**config.mk**
```make
export PLATFORM = asap7
export DESIGN_NAME = hazard_ctrl_flat
export DESIGN_NICKNAME = d
export VERILOG_FILES = /design/src/rtl/hazard_pkg.sv /design/src/rtl/hazard_ctrl_if.sv /design/src/rtl/hazard_ctrl_md_busy_ctr.sv /design/src/rtl/hazard_ctrl.sv /design/src/flat_wrapper.sv
export SDC_FILE = /design/constraint.sdc
export NUM_CORES = 1
export LEC_CHECK = 0
export BUFFER_PORTS_ARGS = -buffer_cell BUFx4_ASAP7_75t_R
export CAP_MARGIN = 5
export CORE_MARGIN = 1
export CORE_UTILIZATION = 25
export CORNER = TC
export CTS_CLUSTER_DIAMETER = 8
export CTS_CLUSTER_SIZE = 16
export DETAILED_ROUTE_END_ITERATION = 12
export SLEW_MARGIN = 20
export SYNTH_ARGS = -nofsm -noshare
export SYNTH_HDL_FRONTEND = slang
export SYNTH_SLANG_ARGS = --single-unit
```
**constraint.sdc**
```tcl
# times in ps, capacitances in fF
create_clock -name clk -period 430 [get_ports clk]
set_input_delay 64.5 -clock clk [delete_from_list [all_inputs] [get_ports clk]]
set_output_delay 64.5 -clock clk [all_outputs]
set_load 1 [all_outputs]
```
**src/rtl/hazard_pkg.sv**
```systemverilog
// Shared encodings and helpers for the pipeline hazard controller.
package hazard_pkg;

  typedef enum logic [1:0] {
    FWD_GRF = 2'b00,
    FWD_W   = 2'b01,
    FWD_M   = 2'b10,
    FWD_E   = 2'b11
  } fwd_sel_e;

  // All-ones marks an unused operand; users slice it down to their Tuse width.
  localparam logic [31:0] TUSE_NONE = '1;

  function automatic logic [31:0] sat_dec(input logic [31:0] x);
    return (x == '0) ? '0 : x - 32'd1;
  endfunction

endpackage

```
**src/rtl/hazard_ctrl_if.sv**
```systemverilog
// D-stage hazard request and stall/forward response bundle for hazard_ctrl.
interface hazard_ctrl_if #(
  parameter int unsigned REG_AW = 5,
  parameter int unsigned TNEW_W = 2
);
  logic [REG_AW-1:0] d_rs;
  logic [REG_AW-1:0] d_rt;
  logic [TNEW_W-1:0] d_tuse_rs;
  logic [TNEW_W-1:0] d_tuse_rt;
  logic [REG_AW-1:0] d_a3;
  logic              d_we;
  logic [TNEW_W-1:0] d_tnew;
  logic              d_md_use;
  logic              d_md_start;
  logic              d_md_div;
  logic              stall;
  logic              md_busy;
  logic [1:0]        d_fwd_rs;
  logic [1:0]        d_fwd_rt;
  logic [1:0]        e_fwd_rs;
  logic [1:0]        e_fwd_rt;
  logic              m_fwd_rt;
  logic [31:0]       stall_count;

  modport master (
    output d_rs, d_rt, d_tuse_rs, d_tuse_rt, d_a3, d_we, d_tnew,
           d_md_use, d_md_start, d_md_div,
    input  stall, md_busy, d_fwd_rs, d_fwd_rt, e_fwd_rs, e_fwd_rt,
           m_fwd_rt, stall_count
  );

  modport slave (
    input  d_rs, d_rt, d_tuse_rs, d_tuse_rt, d_a3, d_we, d_tnew,
           d_md_use, d_md_start, d_md_div,
    output stall, md_busy, d_fwd_rs, d_fwd_rt, e_fwd_rs, e_fwd_rt,
           m_fwd_rt, stall_count
  );
endinterface

```
**src/rtl/hazard_ctrl_md_busy_ctr.sv**
```systemverilog
// Busy counter for the multi-cycle mult/div unit; busy while the count is nonzero.
module md_busy_ctr #(
  parameter int unsigned MULT_CYCLES = 5,
  parameter int unsigned DIV_CYCLES  = 10,
  parameter int unsigned CNT_W       = 4
) (
  input  logic clk,
  input  logic reset,
  input  logic start,
  input  logic div,
  output logic busy
);
  logic [CNT_W-1:0] cnt;

  always_ff @(posedge clk or negedge reset) begin
    if (!reset) begin
      cnt <= '0;
    end else if (start) begin
      cnt <= div ? CNT_W'(DIV_CYCLES) : CNT_W'(MULT_CYCLES);
    end else if (cnt != '0) begin
      cnt <= cnt - CNT_W'(1);
    end
  end

  assign busy = (cnt != '0);
endmodule

```
**src/rtl/hazard_ctrl.sv**
```systemverilog
// Stall/forwarding controller for the F/D/E/M/W pipeline with E/M/W shadow copies.
// Optional stall-cycle counter enabled by defining HAZARD_STALL_CNT_EN.
module hazard_ctrl
  import hazard_pkg::*;
#(
  parameter int unsigned REG_AW      = 5,
  parameter int unsigned TNEW_W      = 2,
  parameter int unsigned MULT_CYCLES = 5,
  parameter int unsigned DIV_CYCLES  = 10,
  parameter int unsigned CNT_W       = 4
) (
  input  logic          clk,
  input  logic          reset,
  hazard_ctrl_if.slave  hz
);
  localparam logic [TNEW_W-1:0] TUSE_NONE_W = TUSE_NONE[TNEW_W-1:0];

  logic [REG_AW-1:0] e_rs, e_rt, e_a3, m_rt, m_a3, w_a3;
  logic              e_we, m_we, w_we;
  logic [TNEW_W-1:0] e_tnew, m_tnew;
  logic              stall;
  logic              md_busy;

  function automatic logic hits(input logic [REG_AW-1:0] s,
                                input logic [REG_AW-1:0] a3,
                                input logic              we);
    return (s != '0) && we && (a3 == s);
  endfunction

  function automatic logic src_stall(input logic [REG_AW-1:0] s,
                                     input logic [TNEW_W-1:0] tuse);
    return (tuse != TUSE_NONE_W) &&
           ((hits(s, e_a3, e_we) && (e_tnew > tuse)) ||
            (hits(s, m_a3, m_we) && (m_tnew > tuse)));
  endfunction

  // W carries no Tnew: every result is available by the time it reaches W.
  function automatic fwd_sel_e d_sel(input logic [REG_AW-1:0] s);
    if (hits(s, e_a3, e_we) && (e_tnew == '0))      return FWD_E;
    else if (hits(s, m_a3, m_we) && (m_tnew == '0)) return FWD_M;
    else if (hits(s, w_a3, w_we))                   return FWD_W;
    else                                            return FWD_GRF;
  endfunction

  function automatic fwd_sel_e e_sel(input logic [REG_AW-1:0] s);
    if (hits(s, m_a3, m_we) && (m_tnew == '0)) return FWD_M;
    else if (hits(s, w_a3, w_we))              return FWD_W;
    else                                       return FWD_GRF;
  endfunction

  always_ff @(posedge clk or negedge reset) begin
    if (!reset) begin
      e_rs   <= '0;
      e_rt   <= '0;
      e_a3   <= '0;
      e_we   <= 1'b0;
      e_tnew <= '0;
      m_rt   <= '0;
      m_a3   <= '0;
      m_we   <= 1'b0;
      m_tnew <= '0;
      w_a3   <= '0;
      w_we   <= 1'b0;
    end else begin
      if (stall) begin
        e_rs   <= '0;
        e_rt   <= '0;
        e_a3   <= '0;
        e_we   <= 1'b0;
        e_tnew <= '0;
      end else begin
        e_rs   <= hz.d_rs;
        e_rt   <= hz.d_rt;
        e_a3   <= hz.d_a3;
        e_we   <= hz.d_we;
        e_tnew <= hz.d_tnew;
      end
      m_rt   <= e_rt;
      m_a3   <= e_a3;
      m_we   <= e_we;
      m_tnew <= TNEW_W'(sat_dec(32'(e_tnew)));
      w_a3   <= m_a3;
      w_we   <= m_we;
    end
  end

  always_comb begin
    stall = 1'b0;
    stall = src_stall(hz.d_rs, hz.d_tuse_rs) ||
            src_stall(hz.d_rt, hz.d_tuse_rt) ||
            (hz.d_md_use && md_busy);
  end

  always_comb begin
    hz.d_fwd_rs = FWD_GRF;
    hz.d_fwd_rt = FWD_GRF;
    hz.e_fwd_rs = FWD_GRF;
    hz.e_fwd_rt = FWD_GRF;
    hz.m_fwd_rt = 1'b0;
    hz.d_fwd_rs = d_sel(hz.d_rs);
    hz.d_fwd_rt = d_sel(hz.d_rt);
    hz.e_fwd_rs = e_sel(e_rs);
    hz.e_fwd_rt = e_sel(e_rt);
    hz.m_fwd_rt = hits(m_rt, w_a3, w_we);
  end

  // A start is only honoured when the instruction actually leaves D.
  md_busy_ctr #(
    .MULT_CYCLES (MULT_CYCLES),
    .DIV_CYCLES  (DIV_CYCLES),
    .CNT_W       (CNT_W)
  ) u_md_busy_ctr (
    .clk   (clk),
    .reset (reset),
    .start (hz.d_md_start && !stall),
    .div   (hz.d_md_div),
    .busy  (md_busy)
  );

  assign hz.stall   = stall;
  assign hz.md_busy = md_busy;

`ifdef HAZARD_STALL_CNT_EN
  logic [31:0] stall_cnt;

  always_ff @(posedge clk or negedge reset) begin
    if (!reset) begin
      stall_cnt <= '0;
    end else if (stall) begin
      stall_cnt <= stall_cnt + 32'd1;
    end
  end

  assign hz.stall_count = stall_cnt;
`else
  assign hz.stall_count = '0;
`endif
endmodule

```
**src/flat_wrapper.sv**
```systemverilog
// flat-port wrapper written by rule: the top's interface ports become plain ports
module hazard_ctrl_flat import hazard_pkg::*;
#(
  parameter int unsigned REG_AW      = 5,
  parameter int unsigned TNEW_W      = 2,
  parameter int unsigned MULT_CYCLES = 5,
  parameter int unsigned DIV_CYCLES  = 10,
  parameter int unsigned CNT_W       = 4
)
  (clk, reset, hz_d_rs, hz_d_rt, hz_d_tuse_rs, hz_d_tuse_rt, hz_d_a3, hz_d_we, hz_d_tnew, hz_d_md_use, hz_d_md_start, hz_d_md_div, hz_stall, hz_md_busy, hz_d_fwd_rs, hz_d_fwd_rt, hz_e_fwd_rs, hz_e_fwd_rt, hz_m_fwd_rt, hz_stall_count);
  hazard_ctrl_if #(.REG_AW(REG_AW), .TNEW_W(TNEW_W)) hz_i ();
  input  logic clk;
  input  logic reset;
  input wire logic [$bits(hz_i.d_rs)-1:0] hz_d_rs;
  input wire logic [$bits(hz_i.d_rt)-1:0] hz_d_rt;
  input wire logic [$bits(hz_i.d_tuse_rs)-1:0] hz_d_tuse_rs;
  input wire logic [$bits(hz_i.d_tuse_rt)-1:0] hz_d_tuse_rt;
  input wire logic [$bits(hz_i.d_a3)-1:0] hz_d_a3;
  input wire logic [$bits(hz_i.d_we)-1:0] hz_d_we;
  input wire logic [$bits(hz_i.d_tnew)-1:0] hz_d_tnew;
  input wire logic [$bits(hz_i.d_md_use)-1:0] hz_d_md_use;
  input wire logic [$bits(hz_i.d_md_start)-1:0] hz_d_md_start;
  input wire logic [$bits(hz_i.d_md_div)-1:0] hz_d_md_div;
  output wire logic [$bits(hz_i.stall)-1:0] hz_stall;
  output wire logic [$bits(hz_i.md_busy)-1:0] hz_md_busy;
  output wire logic [$bits(hz_i.d_fwd_rs)-1:0] hz_d_fwd_rs;
  output wire logic [$bits(hz_i.d_fwd_rt)-1:0] hz_d_fwd_rt;
  output wire logic [$bits(hz_i.e_fwd_rs)-1:0] hz_e_fwd_rs;
  output wire logic [$bits(hz_i.e_fwd_rt)-1:0] hz_e_fwd_rt;
  output wire logic [$bits(hz_i.m_fwd_rt)-1:0] hz_m_fwd_rt;
  output wire logic [$bits(hz_i.stall_count)-1:0] hz_stall_count;
  assign hz_i.d_rs = hz_d_rs;
  assign hz_i.d_rt = hz_d_rt;
  assign hz_i.d_tuse_rs = hz_d_tuse_rs;
  assign hz_i.d_tuse_rt = hz_d_tuse_rt;
  assign hz_i.d_a3 = hz_d_a3;
  assign hz_i.d_we = hz_d_we;
  assign hz_i.d_tnew = hz_d_tnew;
  assign hz_i.d_md_use = hz_d_md_use;
  assign hz_i.d_md_start = hz_d_md_start;
  assign hz_i.d_md_div = hz_d_md_div;
  assign hz_stall = hz_i.stall;
  assign hz_md_busy = hz_i.md_busy;
  assign hz_d_fwd_rs = hz_i.d_fwd_rs;
  assign hz_d_fwd_rt = hz_i.d_fwd_rt;
  assign hz_e_fwd_rs = hz_i.e_fwd_rs;
  assign hz_e_fwd_rt = hz_i.e_fwd_rt;
  assign hz_m_fwd_rt = hz_i.m_fwd_rt;
  assign hz_stall_count = hz_i.stall_count;
  hazard_ctrl #(.REG_AW(REG_AW), .TNEW_W(TNEW_W), .MULT_CYCLES(MULT_CYCLES), .DIV_CYCLES(DIV_CYCLES), .CNT_W(CNT_W)) u_core (.clk(clk), .reset(reset), .hz(hz_i));
endmodule
```
==> results of run 1 <==
==> final cells by class <==
type	instances	area (µm²)
Timing Repair Buffer	38	3.864
Sequential cell	41	15.54
Clock buffer	6	0.7144
Tie cell	73	3.193
Tap cell	92	2.683
Multi-Input combinational cell	150	19.46
Inverter	32	1.400
Clock inverter	2	0.2041
Fill cell	732	108.5
==> metal layers <==
metal / wire (µm) / part of all wire [%]
M7: 0 / 0
M6: 0 / 0
M5: 39 / 5.1
M4: 67 / 8.7
M3: 397 / 52
M2: 265 / 34
==> cells by family (layout without fill, tap and decap cells) <==
family                 after synthesis  count (layout)  synth area share [%]
other                                2              73                0.2217
XOR/XNOR                            48              48                 19.51
flip-flops                          41              41                 39.39
AO/OA/AOI/OAI                       31              31                 9.571
buffers and inverters               70              78                 11.05
AND/OR/NAND/NOR                     71              71                 20.25
==> through the flow <==
step,setup slack [ps],utilization [%],power [mW],instances
detailed placement,78.37,29.66,0.2589,426
finish,24.42,30.25,0.3300,434
global route,13.66,30.25,0.3422,434
CTS,22.50,30.25,0.3325,434
floorplan,94.07,-,0.2406,334
global placement,79.77,29.66,0.2572,426
==> sequential cells by signal (all words and copies together), names as in the netlist <==
register and count:
u_core.m_a3 5, u_core.e_rs 5, u_core.w_a3 5, u_core.m_tnew 2, u_core.e_we 1, u_core.m_rt 5
u_core.u_md_busy_ctr.cnt 4, u_core.e_rt 5, u_core.e_a3 5, u_core.w_we 1, u_core.e_tnew 2, u_core.m_we 1
==> synth_stat cells <==
library cell	instances	area share, %
OA222x2	1	0.44
BUFx12f	1	0.67
AO33x2	1	0.37
AO31x2	2	1.2
AOI21x1	5	1.5
OR5x1	4	1.2
NOR3x2	1	0.74
NAND3x1	1	0.41
TIELOx1	1	0.11
AO21x1	3	0.67
OAI22x1	1	0.37
TIEHIx1	1	0.11
NAND2x1	4	0.89
NOR3x1	3	1.2
NOR2x1	6	1.3
AND2x4	9	3.3
AO22x1	2	0.67
DFFASRHQNx1	41	39
AO32x1	1	0.30
AND2x2	11	2.4
AND5x2	1	0.74
OAI21x1	6	1.8
OR3x1	2	0.44
XOR2x2	33	13
AND4x1	16	4.1
INVx1	32	3.5
AND4x2	2	0.59
OR4x1	4	1.0
XNOR2x2	15	6.1
OR2x2	2	0.44
OA21x2	9	2.3
AND5x1	3	0.89
BUFx2	37	6.8
AND3x1	2	0.44
==> worst max path at each step <==
stage / start / endpoint / cells after the start
finish: u_core.m_a3[1] / hz_stall / 6
global route: u_core.m_a3[4] / hz_stall / 6
CTS: u_core.m_a3[4] / hz_stall / 6
detailed placement: hz_d_rt[4] / hz_stall / 7
global placement: hz_d_rt[4] / hz_stall / 7
floorplan: u_core.m_a3[1] / hz_stall / 6
==> power by group through the flow <==
| stage | Clock [mW] | Combinational [mW] | Sequential (mW) |
|---|---|---|---|
| after floorplan | 0 | 0.110 | 0.131 |
| after global placement | 0 | 0.120 | 0.138 |
| after detailed placement | 0 | 0.121 | 0.138 |
| after CTS | 0.0760 | 0.121 | 0.135 |
| after global routing | 0.0786 | 0.126 | 0.137 |
| final | 0.0744 | 0.121 | 0.135 |
==> summary.md, run 1 <==
| Metric | Value |
|---|---|
| Status | complete, no violations |
| M4 usage | 1.822% |
| Share of cells above drive strength 1 | 38.89% |
| Max Cap Violations | 0 |
| Layout area overhead | 19.29% |
| Rel. slew slack | 64.70% |
| Seq pwr share | 40.9% |
| Post-CTS Resized | 0 |
| R2R cell count | 6 |
| Final setup TNS | 0 ps |
| WP data required | 366 ps |
| Syn Area/Cell | 0.1500 µm² |
| Reg-to-reg endpoint | u_core.e_rt[1] |
| Area of the core | 155.6 µm² |
| Leak | 29.87 nW |
| H-tree lvl count | 2 |
| Most frequent cells in the layout | 42 x BUFx4, 41 x DFFASRHQNx1, 41 x TIEHIx1 |
| Detail Route Antenna Nets | 0 |
| Sequential fraction of the synthesis area | 39.39% |
| CTS clk-pin slew, worst paths | 26 ps |
| Final GP Congestion | 0.5251 |
| Fin crit period | 405.6 ps |
| Period utilization | 94.32% |
| Netlist cell types | 34 |
| Die ar. | 212.1 µm² |
| Synth Register Bits | 41 |
| CP cell instances | XOR2x2 > AND5x2 > AO33x2 > NOR3x2 > INVx1 > BUFx4 |
| Crit path max-delay family | flip-flops |
| Drt total wl | 769 µm |
| Final hold slack | 15.23 ps |
| CTS tree | done |
| Io pins | 70 |
| Die outline width | 14.56 µm |
| IO Port Bufs | 37 |
| Wire length per cell | 1.772 µm |
| Fin. Hold Viols | 0 |
| Cells after Synth | 263 |
| Total GRT Usage | 4.597% |
| Routing usage on M3 | 9.955% |
| Maximum vdd drop | 1.741 mV |
| CTS Hold Bufs | 0 |
| DRC | 0 |
| R2R setup slack | 107 ps |
| First-pass GRT wire length | 1206 µm |
| Nets | 368 |
| CTS root buf | BUFx4 |
| DRT Pass-1 Iters | 2 |
| RSZ-0062 raised after global routing | no |
| Int Power | 0.2163 mW |
| Worst-Skew Late Latency | 57 ps |
| CP Data Arrival Time | 341 ps |
| Synth warn | 1 |
| Clock sinks | 41 |
| # rows | 46 |
| Busiest grt layer | M3 |
| Crit-path slowest cell | DFFASRHQNx1 |
| Vias in the first global route | 2377 |
| M2 usage | 8.764% |
| Num CTS Buffers | 5 |
| Min-Delay Path Class | input pin to async pin |
| Maximum clock frequency | 2466 MHz |
| Startpoint types | flip-flop |
| Clock network power share | 22.5% |
| Final setup violating endpoints | 0 |
| DR vias/cell | 5.498 |
| Pin count of the biggest net entering global routing | 42 |
| Sw frac | 34.45% |
| DR iter-0 viols | 31 |
| DPL Wire Length | 633.3 µm |
| Sw power | 0.1137 mW |
| Placed standard-cell area | 46.15 µm² |
| Logic gate share of total power | 36.6% |
| CTS Buffer Depth | 2 |
| GR Overflow Total | 0 |
| Nature of the critical path endpoint | primary output |
| Max stage delay on crit path | 88 ps |
| Most common cell after layout, fill and taps aside | BUFx4 |
| Die height | 14.56 µm |
| Mapped Area | 39.45 µm² |
| Critical path class | flip-flop to primary output |
| Worst Tran Pin Value | 113.0 ps |
| Starting Density | 25.36% |
| Worst Skew | 3.047 ps |
| N_diodes | 0 |
| Power Density | 7011 nW/µm² |
| Final slew viol count | 0 |
| Final instance area | 47.06 µm² |
| CP max FO | 5 |
| R2r startpoint | u_core.m_a3[1] |
| Setup bufs post-CTS | 0 |
| Buffers & Inverters on Critical Path | 2 |
| Vias after detailed routing | 2386 |
Note: power is estimated with default switching activity, not from simulation.
==> run 2, diff against run 1 <==
CORE_UTILIZATION = 55   (was 25)
PLACE_DENSITY = 0.86   (was default)
==> summary.md, run 2 (synthesized netlist as in run 1, its figures left out) <==
| Metric | Value |
|---|---|
| Power Density | 6824 nW/µm² |
| Most frequent cells in the layout | 41 x DFFASRHQNx1, 41 x TIEHIx1, 37 x BUFx4 |
| CTS tree | done |
| Post-route worst setup slack | 19.76 ps |
| Clock sinks | 41 |
| CTS Hold Bufs | 0 |
| H-tree lvl count | 2 |
| Status | complete, no violations |
| Maximum vdd drop | 1.723 mV |
| CP Data Arrival Time | 346 ps |
| Final setup violating endpoints | 0 |
| N_diodes | 0 |
| Area of the core | 70.51 µm² |
| DR vias/cell | 5.918 |
| Min-Delay Path Class | input pin to async pin |
| Maximum clock frequency | 2438 MHz |
| Pin count of the biggest net entering global routing | 42 |
| Die outline width | 10.47 µm |
| Period utilization | 95.40% |
| Rel. slew slack | 67.36% |
| WP data required | 366 ps |
| Vias after detailed routing | 2391 |
| Worst Tran Pin Value | 104.4 ps |
| Num CTS Buffers | 5 |
| R2R cell count | 6 |
| Final slew viol count | 0 |
| Detail Route Antenna Nets | 0 |
| CTS clk-pin slew, worst paths | 44 ps |
| DRT Pass-1 Iters | 4 |
| GR Overflow Total | 0 |
| Leak | 29.42 nW |
| Wire length per cell | 1.703 µm |
| Io pins | 70 |
| R2R setup slack | 106 ps |
| Multi-input logic area | 19.46 µm² |
| Die ar. | 109.6 µm² |
| Nets | 368 |
| Pre-CTS setup slack | 77.49 ps |
| Reg-to-reg endpoint | u_core.e_rs[4] |
| Fin. Hold Viols | 0 |
| Worst-Skew Late Latency | 57 ps |
| Placed cells | 396 |
| CP max FO | 5 |
| Tot Pwr | 0.3149 mW |
| R2r startpoint | u_core.m_a3[1] |
| RSZ-0062 raised after global routing | no |
| Total GRT Usage | 8.065% |
| DRC | 0 |
| Crit-path slowest cell | DFFASRHQNx1 |
| # rows | 31 |
| Register area | 15.54 µm² |
| Drt total wl | 688 µm |
| Final GP Congestion | 0.5504 |
| Fin crit period | 410.2 ps |
| CTS root buf | BUFx2 |
| Critical path class | flip-flop to primary output |
| Filler cells | 345 |
| DPL Wire Length | 563.7 µm |
| Max Cap Violations | 0 |
| Startpoint types | flip-flop |
| Final setup TNS | 0 ps |
| Die height | 10.47 µm |
| Final cell count without fillers | 404 |
| CTS Buffer Depth | 2 |
| Share of cells above drive strength 1 | 38.89% |
| Nature of the critical path endpoint | primary output |
| DR iter-0 viols | 37 |
| Vias in the first global route | 2450 |
| IO Port Bufs | 37 |
| Placed standard-cell area | 45.27 µm² |
| CP cell instances | XOR2x2 > AND5x2 > AO33x2 > NOR3x2 > INVx1 > BUFx4 |
| Setup bufs post-CTS | 0 |
| Worst Skew | 5.929 ps |
| Layout area overhead | 16.96% |
| Starting Density | 55.95% |
| Final instance area | 46.15 µm² |
| Post-CTS Resized | 0 |
| Max stage delay on crit path | 93 ps |
| First-pass GRT wire length | 1122 µm |
==> run 2: cell count changes in the layout (fill, tap and decap cells not counted) <==
cell | previous run | this run
BUFx4 | 42 | 37
CKINVDCx5p33 | 0 | 1
BUFx2 | 0 | 5
INVx5 | 2 | 1
INVx4 | 0 | 1
BUFx10 | 1 | 0
==> run 2: layout make-up <==
type / instances / share of cell area, %
Multi-Input combinational cell: 150 / 42.18
Sequential cell: 41 / 33.68
Timing Repair Buffer: 38 / 8.373
Tie cell: 73 / 6.919
Tap cell: 62 / 3.918
Inverter: 32 / 3.033
Clock inverter: 3 / 1.106
Clock buffer: 5 / 0.7899
==> run 2: how the worst max path moves through the flow <==
stage | from | endpoint | slack [ps] | cells after the start
after floorplan | u_core.m_a3[1] | hz_stall | 94 | 6
after global placement | hz_d_rt[4] | hz_stall | 81 | 7
after detailed placement | hz_d_rt[4] | hz_stall | 77 | 7
after CTS | u_core.m_a3[1] | hz_stall | 19 | 6
after global routing | u_core.m_a3[1] | hz_stall | 10 | 6
final | u_core.m_a3[1] | hz_stall | 20 | 6
==> run 2: metrics by stage <==
stage | utilization (%) | hold slack (ps)
floorplan | - | 43.34
global placement | 64.21 | 63.14
detailed placement | 64.21 | 63.51
CTS | 65.45 | 17.25
global route | 65.45 | 16.60
finish | 65.45 | 17.22
==> run 2: layer usage <==
metal	wire, µm	global-route usage, %	vias up	share of wire [%]
M6	0	0	0	0
M1	-	-	919	-
M4	64	2.976	41	9.3
M5	35	3.059	0	5.1
M7	0	0	-	0
M3	369	18.31	135	54
M2	219	14.79	1296	32
==> run 2: worst max-delay path: cells and delay by family, from the launching register on <==
kind                      cells  cell delay (ps)
xor gates and xnor gates      1               46
AOI/OAI and AO/OA             1               46
buffers and inverters         2               35
and+or+nand+nor               2               66
DFF                           1               93
==> run 2: power breakdown <==
part           internal, mW  total, mW  switching (mW)
Combinational        0.0741      0.121          0.0471
Sequential            0.108      0.134          0.0263
Clock                0.0164     0.0595          0.0431
Total                 0.198      0.315           0.116
==> run 3, diff against run 2 <==
==> constraint.sdc (replaced) <==
# times in ps, capacitances in fF
create_clock -name clk -period 430 [get_ports clk]
set_input_delay 64.5 -clock clk [delete_from_list [all_inputs] [get_ports clk]]
set_output_delay 64.5 -clock clk [all_outputs]
set_load 5 [all_outputs]
==> summary.md, run 3 (synthesized netlist as in run 1, its figures left out) <==
| Metric | Value |
|---|---|
| Status | complete, no violations |
| R2r startpoint | u_core.m_a3[4] |
| Final setup violating endpoints | 0 |
| Layout area overhead | 16.96% |
| Final GP Congestion | 0.5467 |
| Placed standard-cell area | 45.27 µm² |
| Post-CTS Resized | 0 |
| Area of the core | 70.51 µm² |
| Final slew viol count | 0 |
| Filler cells | 324 |
| Final hold slack | 13.37 ps |
| Worst Tran Pin Value | 116.5 ps |
| N_diodes | 0 |
| Tot Pwr | 0.3255 mW |
| Wire length per cell | 1.728 µm |
| Worst Skew | 5.977 ps |
| Startpoint types | flip-flop |
| Pre-CTS setup slack | 73.59 ps |
| RSZ-0062 raised after global routing | no |
| DRC | 0 |
| Clock sinks | 41 |
| Pin count of the biggest net entering global routing | 42 |
| Period utilization | 96.55% |
| First-pass GRT wire length | 1127 µm |
| Share of cells above drive strength 1 | 38.89% |
| Leak | 29.42 nW |
| GR Overflow Total | 0 |
| R2R setup slack | 105 ps |
| Vias after detailed routing | 2471 |
| DRT Pass-1 Iters | 3 |
| CTS tree | done |
| Fin. Hold Viols | 0 |
| Num CTS Buffers | 5 |
| Maximum vdd drop | 1.883 mV |
| Fin crit period | 415.2 ps |
| Critical path class | flip-flop to primary output |
| CTS Buffer Depth | 2 |
| Placed cells | 396 |
| Worst-Skew Late Latency | 57 ps |
| Most frequent cells in the layout | 41 x DFFASRHQNx1, 41 x TIEHIx1, 37 x BUFx4 |
| Io pins | 70 |
| IO Port Bufs | 37 |
| Die outline width | 10.47 µm |
| H-tree lvl count | 2 |
| Final instance area | 46.15 µm² |
| Vias in the first global route | 2449 |
| Reg-to-reg endpoint | u_core.e_rs[4] |
| Core Util, Final | 65.45% |
| Max Cap Violations | 0 |
| Die ar. | 109.6 µm² |
| Total GRT Usage | 8.027% |
| Drt total wl | 698 µm |
| Min-Delay Path Class | input pin to async pin |
| Die height | 10.47 µm |
| CTS clk-pin slew, worst paths | 43 ps |
| CTS Hold Bufs | 0 |
| DR iter-0 viols | 46 |
| Starting Density | 55.95% |
| Post-route worst setup slack | 14.83 ps |
| DR vias/cell | 6.116 |
| Setup bufs post-CTS | 0 |
| CTS root buf | BUFx2 |
| CP max FO | 5 |
| Nets | 368 |
| WP data required | 366 ps |
| R2R cell count | 6 |
| Detail Route Antenna Nets | 0 |
| CP Data Arrival Time | 351 ps |
| Final setup TNS | 0 ps |
| Power Density | 7053 nW/µm² |
| Final cell count without fillers | 404 |
| DPL Wire Length | 566.9 µm |
| Rel. slew slack | 63.58% |
| Maximum clock frequency | 2409 MHz |
| Nature of the critical path endpoint | primary output |
| # rows | 31 |
-- run 3: cell counts in the layout (fill, tap and decap cells not counted) --
No cell type changed its count.
-- run 3: layout make-up --
class	count	area (µm²)	share of cell area (%)
clock inverters	3	0.5103	1.106
well taps	62	1.808	3.918
repair buffers	38	3.864	8.373
multi-input cells	150	19.46	42.18
flip-flops and latches	41	15.54	33.68
tie cells	73	3.193	6.919
clock buffers	5	0.3645	0.7899
inverters	32	1.400	3.033
-- run 3: worst max-delay path, stage by stage (launching register included) --
cell         delay, ps
DFFASRHQNx1         94
XOR2x2              48
AND5x2              45
AO33x2              46
NOR3x2              19
INVx1               11
BUFx4               29
-- run 3: how the worst max path moves through the flow --
stage                     slack (ps)  endpoint  depth (start not counted)            from
after global placement            76  hz_stall                          7      hz_d_rt[4]
after global routing               6  hz_stall                          6  u_core.m_a3[1]
final                             15  hz_stall                          6  u_core.m_a3[4]
after floorplan                   78  hz_stall                          6  u_core.m_a3[1]
after detailed placement          74  hz_stall                          7      hz_d_rt[4]
after CTS                         15  hz_stall                          6  u_core.m_a3[4]
-- run 3: routing by layer --
metal / vias up / wire [µm] / global-route usage (%)
M7: - / 0 / 0
M6: 0 / 0 / 0
M5: 0 / 29 / 2.409
M4: 42 / 73 / 3.012
M3: 173 / 379 / 18.51
M2: 1337 / 216 / 14.89
M1: 919 / - / -
-- run 3: where the power goes --
| group | switching (mW) | leakage [nW] | internal (mW) |
|---|---|---|---|
| combinational | 0.0580 | 22.0 | 0.0743 |
| clock | 0.0425 | 0.713 | 0.0164 |
| sequential | 0.0265 | 6.73 | 0.108 |
